==> config.mk <==
export PLATFORM = ihp-sg13g2
export DESIGN_NAME = serial_paralelo_lane
export DESIGN_NICKNAME = d
export VERILOG_FILES = /design/src/rtl/serial_paralelo_lane_pkg.sv /design/src/rtl/serial_paralelo_lane.sv
export SDC_FILE = /design/constraint.sdc
export NUM_CORES = 1
export LEC_CHECK = 0
export ABC_AREA = 1
export BUFFER_PORTS_ARGS = -buffer_cell sg13g2_buf_2
export CAP_MARGIN = 5
export CORE_MARGIN = 24
export CORE_UTILIZATION = 35
export CTS_CLUSTER_SIZE = 5
export DETAILED_ROUTE_END_ITERATION = 8
export PLACE_DENSITY = 0.66
export RECOVER_POWER = 25
export SYNTH_ARGS = -nofsm -noshare
export SYNTH_HDL_FRONTEND = slang
export SYNTH_SLANG_ARGS = --single-unit
==> constraint.sdc <==
create_clock -name clk_32f -period 1.4 [get_ports clk_32f]
set_input_delay 0.07 -clock clk_32f [delete_from_list [all_inputs] [get_ports clk_32f]]
set_output_delay 0.07 -clock clk_32f [all_outputs]
set_load 0.005 [all_outputs]
==> src/rtl/serial_paralelo_lane_pkg.sv <==
// Shared lane constants: comma/idle symbol, idle word and deserializer state encoding.
package serial_paralelo_lane_pkg;

    localparam logic [7:0]  COM_DEFAULT = 8'hBC;
    localparam logic [31:0] IDLE_WORD   = {4{COM_DEFAULT}};

    typedef enum logic [1:0] {
        SEARCH = 2'd0,
        COUNT  = 2'd1,
        ACTIVE = 2'd2
    } lane_state_t;

    function automatic logic [31:0] idle_word(input logic [7:0] com);
        return {4{com}};
    endfunction

endpackage

==> src/rtl/serial_paralelo_lane.sv <==
// Per-lane deserializer: COM-hunt alignment, lock after COM_LOCK aligned COMs, then 32-bit words.
// Zero-cycle latency from last-bit sample to lane_out; no backpressure, each word holds for one word period.
module serial_paralelo_lane
    import serial_paralelo_lane_pkg::*;
#(
    parameter logic [7:0]  COM      = COM_DEFAULT,
    parameter int unsigned COM_LOCK = 4
) (
    input  logic        clk_32f,
    input  logic        reset,
    input  logic        data_in,
    output logic [31:0] lane_out,
    output logic        valid_out,
    output logic        active
);

    localparam logic [3:0]  LOCK_N = 4'(COM_LOCK);
    localparam logic [31:0] IDLE   = idle_word(COM);

    lane_state_t state, state_nxt;
    // Bit 31 of the logical shift register is never observed once shifted out, so only 31 bits are kept.
    logic [30:0] sh;
    logic [31:0] nxt;
    logic [4:0]  bit_cnt, bit_cnt_nxt;
    logic [3:0]  com_cnt, com_cnt_nxt;
    logic [31:0] lane_nxt;
    logic        valid_nxt;
    logic        byte_is_com;

    assign nxt         = {sh, data_in};
    assign byte_is_com = (nxt[7:0] == COM);

    always_comb begin
        state_nxt   = state;
        bit_cnt_nxt = bit_cnt;
        com_cnt_nxt = com_cnt;
        lane_nxt    = lane_out;
        valid_nxt   = valid_out;
        case (state)
            SEARCH: begin
                if (byte_is_com) begin
                    bit_cnt_nxt = 5'd0;
                    com_cnt_nxt = 4'd1;
                    state_nxt   = (LOCK_N == 4'd1) ? ACTIVE : COUNT;
                end
            end
            COUNT: begin
                if (bit_cnt == 5'd7) begin
                    bit_cnt_nxt = 5'd0;
                    if (byte_is_com) begin
                        com_cnt_nxt = com_cnt + 4'd1;
                        if (com_cnt + 4'd1 == LOCK_N) begin
                            state_nxt = ACTIVE;
                        end
                    end else begin
                        // Sliding search restarts on the next bit; the failed byte is not rescanned.
                        com_cnt_nxt = 4'd0;
                        state_nxt   = SEARCH;
                    end
                end else begin
                    bit_cnt_nxt = bit_cnt + 5'd1;
                end
            end
            ACTIVE: begin
                bit_cnt_nxt = bit_cnt + 5'd1;
                if (bit_cnt == 5'd31) begin
                    if (nxt == IDLE) begin
                        lane_nxt  = 32'h0;
                        valid_nxt = 1'b0;
                    end else begin
                        lane_nxt  = nxt;
                        valid_nxt = 1'b1;
                    end
                end
            end
            default: begin
                state_nxt = SEARCH;
            end
        endcase
    end

    always_ff @(posedge clk_32f) begin
        if (!reset) begin
            state     <= SEARCH;
            sh        <= '0;
            bit_cnt   <= '0;
            com_cnt   <= '0;
            lane_out  <= 32'h0;
            valid_out <= 1'b0;
            active    <= 1'b0;
        end else begin
            state     <= state_nxt;
            sh        <= nxt[30:0];
            bit_cnt   <= bit_cnt_nxt;
            com_cnt   <= com_cnt_nxt;
            lane_out  <= lane_nxt;
            valid_out <= valid_nxt;
            active    <= (state_nxt == ACTIVE);
        end
    end

endmodule
==> impl_metrics.toml, run 1 <==
[logic_synthesis]
synth_cells = 341
synth-seq-cells = 75
ys.flop_type = "dfrbpq_1"
ys_types = 21
synth_top_area_share = 0.640
synth_common_cells = "dfrbpq_1, nand2_1, inv_1"
ys_top_cells_by_area = "dfrbpq_1, nand2_1, o21ai_1, inv_1, nand3_1"
synth_area_leader_cell = "dfrbpq_1"
synth.avg_cell_area_sq_um = 16.8
ys_seq_area_frac = 0.640
syn_area_sq_um = 5740
ys_warn_count = 1
yosysMostFrequentCell = "dfrbpq_1"

[clock_tree]
clk_latency_ns = 0.33
cts_tree = "built"
hold_buffers = 2
numClockSinks = 75
htree_levels = 4
root_buffer = "buf_4"
clk_pin_slew_worst_paths_ns = 0.03
cts_resized = 0
cts_made_buffers = 17
clk_path_buf_depth = 2
post-cts-setup-buffer-count = 0

[run_status]
violations = "fanout limit"
status = "finished with violations"

[sta]
slew_violations = 0
slew_headroom = 0.905
rsz0062_at_grt = "false"
tightestPinTransition_ns = 0.237
drv_fanout = 1
setup-tns-final_ns = 0
timing.final.crit_share = 0.887
fin_skew_ns = 0.00979
post-route-min-period_ns = 1.24
max_freq_mhz = 805
finalHoldViolCount = 0
final-setup-viol-count = 0

[placement]
place_hpwl_microns = 7570
io_buffers = 36
gp_congestion = 0.491

[drt]
num_vias = 2385
metal3_length_microns = 4250
vias_per_cell = 4.93
drc = 0
metal4_length_microns = 226
firstDrtPassIters = 4
metal2_length_microns = 5030
wl_microns = 9510
ant_nets = 0
drtIter0Drc = 91
routedWlPerCell_microns = 19.6

[setup_path]
cp_top_family = "simple AND/OR/NAND/NOR gates"
crit_buf_inv = 2
critPathMaxFanout = 7
required_ns = 1.61
criticalPathCategory = "reg -> reg"
max_stage_delay_ns = 0.22
cp_slowest_cell = "dfrbpq_1"
cp-end-kind = "flop"
cp-start-kind = "flop"
cp.arrival_ns = 1.45
worstPathCellList = "nand2_2 > nor2b_2 > nand3_1 > nor2_2 > buf_2 > buf_1 > o21ai_1 > a21oi_1"

[die]
core-area_sq_um = 15900
nWellTaps = 0
dieArea_sq_um = 31000
io_pins = 37
die_w_microns = 176
die-height_microns = 176
rows = 33
start_util = 0.360

[power_and_ir_drop]
power_w = 0.00438
vdd_ir_drop_max_v = 0.00333
power_density_nw_per_um2 = 618
total_leakage_power_nw = 570

[global_routing]
grt_start_max_net_pins = 17
grt_pass1_vias = 2492
grt_pass1_wl_microns = 15200
track_usage = 0.0441
grt-ovfl-total = 0
antenna_found_initial = 0

[layout]
area_growth_pct = 23.6
multi_input_area_sq_um = 1670
antennaDiodeCount = 0
nNetsFinal = 484
drive_gt1_frac = 0.0847
final-seq-area_sq_um = 3670
num-fill-cells = 1012

[hold_path]
hp-class = "reg -> reg"

[job]
cap_violations = 0
[routing by layer]
layer	up-vias	share of wire	global-route usage
Metal1	1345	-	-
Metal2	1006	0.53	0.106
Metal3	34	0.45	0.0735
Metal4	0	0.024	0.000291
Metal5	-	0	0
[worst register-to-register path: stages, from the launching register on]
cell	delay (ns)
dfrbpq_1	0.22
nand2_2	0.08
nor2b_2	0.13
nand3_1	0.14
nor2_2	0.12
buf_2	0.14
buf_1	0.15
o21ai_1	0.09
a21oi_1	0.07
[cell usage in the layout (no fill, tap or decap), drive strengths merged]
cell and instances:
tiehi 75, xnor2 1, a22oi 1, o21ai 36
nand4 1, nor2b 5, nand3 28, nand2 74
inv 55, dlygate4sd3 2, nand2b 2, a21oi 24
buf 76, nor3 3, nor2 24, dfrbpq 75
nand3b 1, xor2 1
[power by group]
group / switching [W] / internal, W / total, W
sequential: 0.00000172 / 0.00290 / 0.00290
clock: 0.000550 / 0.000871 / 0.00142
combinational: 0.0000481 / 0.0000111 / 0.0000593
total: 0.000600 / 0.00378 / 0.00438
[state kept, by name, indices dropped and copies added (netlist names)]
signal	count
state	1
com_cnt	4
sh	31
bit_cnt	5
lane_out	32
valid_out	1
active	1
[path summary, 6_finish.rpt]
path	start	endpoint	slack, ns	depth (start not counted)
worst max-delay path	bit_cnt[0]	lane_out[1]	0.16	8
worst min-delay path	sh[15]	sh[16]	0.25	2
worst max register to register	bit_cnt[0]	lane_out[1]	0.16	8
worst min register to register	sh[15]	sh[16]	0.25	2
[layout make-up]
type | instances | area share
clock inverters | 5 | 0.00384
multi-input cells | 201 | 0.236
clock buffers | 17 | 0.0552
repair buffers | 61 | 0.0719
flip-flops and latches | 75 | 0.518
tie cells | 75 | 0.0767
inverters | 50 | 0.0384
[through the flow]
step	cell area [sq um]	hold slack, ns	setup WS (ns)	std cells	utilization
after floorplan	6280	0.149	0.372	415	-
after global placement	6680	0.228	0.255	460	0.419
after detailed placement	6680	0.226	0.189	460	0.419
after CTS	7130	0.252	0.167	484	0.448
after global routing	7090	0.253	0.0344	484	0.445
final	7090	0.253	0.158	484	0.445
[cell families after synthesis]
logic type | count (synthesis) | share of synthesized area
compound gates | 61 | 0.0967
flops | 75 | 0.640
simple gates | 138 | 0.190
xor+xnor | 2 | 0.00506
buf+inv | 64 | 0.0667
other cells | 1 | 0.00126
Note: power is estimated with default switching activity, not from simulation.
==> run 2: changes to the inputs <==
==> constraint.sdc (replaced) <==
create_clock -name clk_32f -period 1.4 [get_ports clk_32f]
set_input_delay 0.35 -clock clk_32f [delete_from_list [all_inputs] [get_ports clk_32f]]
set_output_delay 0.35 -clock clk_32f [all_outputs]
set_load 0.005 [all_outputs]
==> impl_metrics.toml, run 2 (synthesis results as in run 1) <==
[run_status]
status = "finished with violations"
violations = "fanout limit"

[setup_path]
reg2reg_slack_ns = 0.12
reg2reg_to = "lane_out[13]"
cp-end-kind = "flop"
criticalPathCategory = "reg -> reg"
cp.arrival_ns = 1.47
reg2reg_from = "bit_cnt[0]"
cp-start-kind = "flop"
required_ns = 1.59
rr_worst_depth = 7
critPathMaxFanout = 8

[power_and_ir_drop]
p_comb_frac = 0.013
power_density_nw_per_um2 = 617
sw_frac_of_total = 0.138
seq_power_share = 0.662
vdd_ir_drop_max_v = 0.00935
p_int_w = 0.00378
power.switching_w = 0.000607
total_leakage_power_nw = 576
clkPwrFrac = 0.325

[sta]
final-setup-viol-count = 0
fin_ws_ns = 0.125
timing.final.crit_share = 0.911
tightestPinTransition_ns = 0.240
setup-tns-final_ns = 0
slew_headroom = 0.904
fin_skew_ns = 0.00346
rsz0062_at_grt = "false"
finalHoldViolCount = 0
drv_fanout = 1
max_freq_mhz = 784
post-route-min-period_ns = 1.28
slew_violations = 0

[global_routing]
grt_pass1_vias = 2492
grt_start_max_net_pins = 17
track_usage = 0.0445
grt_pass1_wl_microns = 15500
grt-ovfl-total = 0
antenna_found_initial = 0

[drt]
routedWlPerCell_microns = 19.8
ant_nets = 0
drc = 0
firstDrtPassIters = 6
drtIter0Drc = 106
num_vias = 2369
vias_per_cell = 4.87
wl_microns = 9610

[clock_tree]
htree_levels = 4
root_buffer = "buf_4"
hold_buffers = 0
cts_resized = 0
clk_latency_ns = 0.33
clk_path_buf_depth = 2
cts_tree = "built"
clk_pin_slew_worst_paths_ns = 0.03
cts_made_buffers = 17
post-cts-setup-buffer-count = 0
numClockSinks = 75

[layout]
area_growth_pct = 23.8
largest_reg_flops = 32
drive_gt1_frac = 0.115
reg_top3 = "lane_out x32, sh x31, bit_cnt x5"
final_cell_mix = "dfrbpq_1, tiehi, nand2_1, inv_1"
top_register = "lane_out"
nNetsFinal = 486
num-fill-cells = 982
antennaDiodeCount = 0

[placement]
place_ws_ns = 0.0354
io_buffers = 36
place_hpwl_microns = 7660
gp_congestion = 0.497

[die]
core-area_sq_um = 15900
die-height_microns = 176
io_pins = 37
dieArea_sq_um = 31000
rows = 33
nWellTaps = 0
start_util = 0.360
die_w_microns = 176

[hold_path]
hold_path_depth = 3
min_to = "sh[0]"
hp-class = "in -> reg"
holdCritStartpoint = "data_in"

[job]
cap_violations = 0
## run 2: worst max path at each step
stage	start	end	depth (start not counted)
final	bit_cnt[0]	lane_out[13]	7
after global placement	data_in	lane_out[26]	10
after floorplan	data_in	com_cnt[3]	8
after global routing	bit_cnt[0]	lane_out[27]	7
after detailed placement	data_in	lane_out[13]	10
after CTS	bit_cnt[0]	lane_out[27]	7
## run 2: worst max-delay path, cell delays in order, from the launching register on
cell	delay, ns
dfrbpq_1	0.22
nand2_2	0.08
nor2b_2	0.06
nand3_1	0.12
nor2_2	0.18
nand2_1	0.16
buf_1	0.19
o21ai_1	0.12
## run 2: per-stage QoR
step	total power (W)	hold WS [ns]	utilization	instances	instance area (sq um)
after detailed placement	0.00299	0.255	0.420	464	6690
after global routing	0.00452	0.147	0.446	486	7110
after CTS	0.00442	0.164	0.446	486	7110
final	0.00439	0.176	0.446	486	7110
after floorplan	0.00297	0.246	-	415	6280
after global placement	0.00299	0.250	0.420	464	6690
## run 2: power groups by stage
| stage | logic (W) | clock network, W | registers, W |
|---|---|---|---|
| 6_report | 0.0000558 | 0.00143 | 0.00290 |
| 2_1_floorplan | 0.0000399 | 0 | 0.00293 |
| 3_3_place_gp | 0.0000526 | 0 | 0.00293 |
| 5_1_grt | 0.0000645 | 0.00156 | 0.00290 |
| 4_1_cts | 0.0000534 | 0.00147 | 0.00290 |
| 3_5_place_dp | 0.0000531 | 0 | 0.00293 |
## run 2: final cells by class
| cell class | count | area (sq um) | share of cell area |
|---|---|---|---|
| multi-input cells | 201 | 1670 | 0.236 |
| clock inverters | 5 | 27.2 | 0.00383 |
| inverters | 50 | 272 | 0.0383 |
| repair buffers | 63 | 523 | 0.0735 |
| flip-flops and latches | 75 | 3670 | 0.517 |
| clock buffers | 17 | 392 | 0.0551 |
| tie cells | 75 | 544 | 0.0766 |
## run 2: metal layers
metal   track usage  up-vias  wire, microns
Metal4            0        0             94
Metal3       0.0716       12           4200
Metal1            -     1352              -
Metal5            0        -              0
Metal2        0.111     1005           5310
==> run 3: changes to the inputs <==
--- a/config.mk
+++ b/config.mk
@@ -13,7 +13,6 @@
 export CTS_CLUSTER_SIZE = 5
 export DETAILED_ROUTE_END_ITERATION = 8
 export PLACE_DENSITY = 0.66
-export RECOVER_POWER = 25
 export SYNTH_ARGS = -nofsm -noshare
 export SYNTH_HDL_FRONTEND = slang
 export SYNTH_SLANG_ARGS = --single-unit
==> impl_metrics.toml, run 3 (synthesis results as in run 1) <==
[placement]
io_buffers = 36
gp_congestion = 0.497
postPlaceCellArea_sq_um = 6690
place_hpwl_microns = 7660

[layout]
multi_input_area_sq_um = 1670
largest_reg_flops = 32
top_register = "lane_out"
area_growth_pct = 23.9
nNetsFinal = 486
fin_area_sq_um = 7110
antennaDiodeCount = 0
reg_top3 = "lane_out x32, sh x31, bit_cnt x5"
final_cell_mix = "dfrbpq_1, tiehi, nand2_1, inv_1, buf_2"
final-seq-area_sq_um = 3670
drive_gt1_frac = 0.117
num-fill-cells = 983

[drt]
metal3_length_microns = 4200
routedWlPerCell_microns = 19.8
metal2_length_microns = 5280
highest_layer = "Metal4"
vias_per_cell = 4.88
drtIter0Drc = 105
firstDrtPassIters = 6
num_vias = 2372
ant_nets = 0
metal4_length_microns = 120
drc = 0
wl_microns = 9600

[global_routing]
grt_pass1_vias = 2492
grt_start_max_net_pins = 17
track_usage = 0.0445
antenna_found_initial = 0
grt_pass1_wl_microns = 15500
grt-ovfl-total = 0

[sta]
finalHoldViolCount = 0
slew_headroom = 0.905
slew_violations = 0
final-setup-viol-count = 0
rsz0062_at_grt = "false"
tightestPinTransition_ns = 0.239
fin_skew_ns = 0.00318
max_freq_mhz = 783
timing.final.crit_share = 0.912
setup-tns-final_ns = 0
post-route-min-period_ns = 1.28
drv_fanout = 1

[run_status]
status = "finished with violations"
violations = "fanout limit"

[clock_tree]
numClockSinks = 75
cts_resized = 0
post-cts-setup-buffer-count = 0
cts_made_buffers = 17
clk_path_buf_depth = 2
cts_tree = "built"
clk_latency_ns = 0.33
root_buffer = "buf_4"
clk_pin_slew_worst_paths_ns = 0.03
hold_buffers = 0
htree_levels = 4

[die]
start_util = 0.360
die-height_microns = 176
dieArea_sq_um = 31000
nWellTaps = 0
core-area_sq_um = 15900
die_w_microns = 176
rows = 33
io_pins = 37

[job]
cap_violations = 0

[setup_path]
critPathMaxFanout = 8
cp_top_family = "simple AND/OR/NAND/NOR gates"
cp.arrival_ns = 1.47
max_stage_delay_ns = 0.22
required_ns = 1.59
worstPathCellList = "nand2_2 > nor2b_2 > nand3_1 > nor2_2 > nand2_1 > buf_1 > o21ai_1"
crit_buf_inv = 1
criticalPathCategory = "reg -> reg"
cp-end-kind = "flop"
cp_slowest_cell = "dfrbpq_1"
cp-start-kind = "flop"

[power_and_ir_drop]
total_leakage_power_nw = 576
vdd_ir_drop_max_v = 0.00935
power_density_nw_per_um2 = 617

[hold_path]
hp-class = "in -> reg"
-- run 3: cell count changes in the layout (fill, tap and decap cells not counted) --
| cell | before | now |
|---|---|---|
| buf_2 | 36 | 37 |
| buf_1 | 27 | 26 |
-- run 3: power breakdown --
group	switching [W]	internal [W]
Clock	0.000557	0.000870
Sequential	0.00000173	0.00290
Combinational	0.0000476	0.00000851
Total	0.000606	0.00378
-- run 3: area by class of cell --
class	count	area share
tie	75	0.0766
clock buffer	17	0.0551
inverter	50	0.0383
clock inverter	5	0.00383
sequential	75	0.517
timing repair buffer	63	0.0738
multi-input combinational	201	0.236
-- run 3: stage by stage --
step                      hold slack (ns)  utilization  power, W  instances  worst slack [ns]
after CTS                           0.164        0.446   0.00442        486             0.122
after detailed placement            0.255        0.420   0.00299        464            0.0354
after global placement              0.250        0.420   0.00299        464            0.0919
after global routing                0.147        0.446   0.00452        486            0.0120
final                               0.176        0.446   0.00439        486             0.124
after floorplan                     0.246            -   0.00297        415             0.276
-- run 3: path summary, 6_finish.rpt --
| check | startpoint | endpoint | slack [ns] | depth (start not counted) |
|---|---|---|---|---|
| setup / recovery | bit_cnt[0] | lane_out[13] | 0.12 | 7 |
| hold / removal | data_in | sh[0] | 0.18 | 3 |
| setup reg to reg | bit_cnt[0] | lane_out[13] | 0.12 | 7 |
| hold reg to reg | sh[7] | sh[8] | 0.26 | 2 |
-- run 3: metal layers --
metal	GRT usage	vias to the layer above
Metal1	-	1352
Metal5	0	-
Metal3	0.0716	20
Metal4	0	0
Metal2	0.111	1000
-- run 3: worst reg2reg max path, stage by stage (launching register included) --
cell	delay (ns)
dfrbpq_1	0.22
nand2_2	0.08
nor2b_2	0.06
nand3_1	0.12
nor2_2	0.18
nand2_1	0.16
buf_1	0.19
o21ai_1	0.12
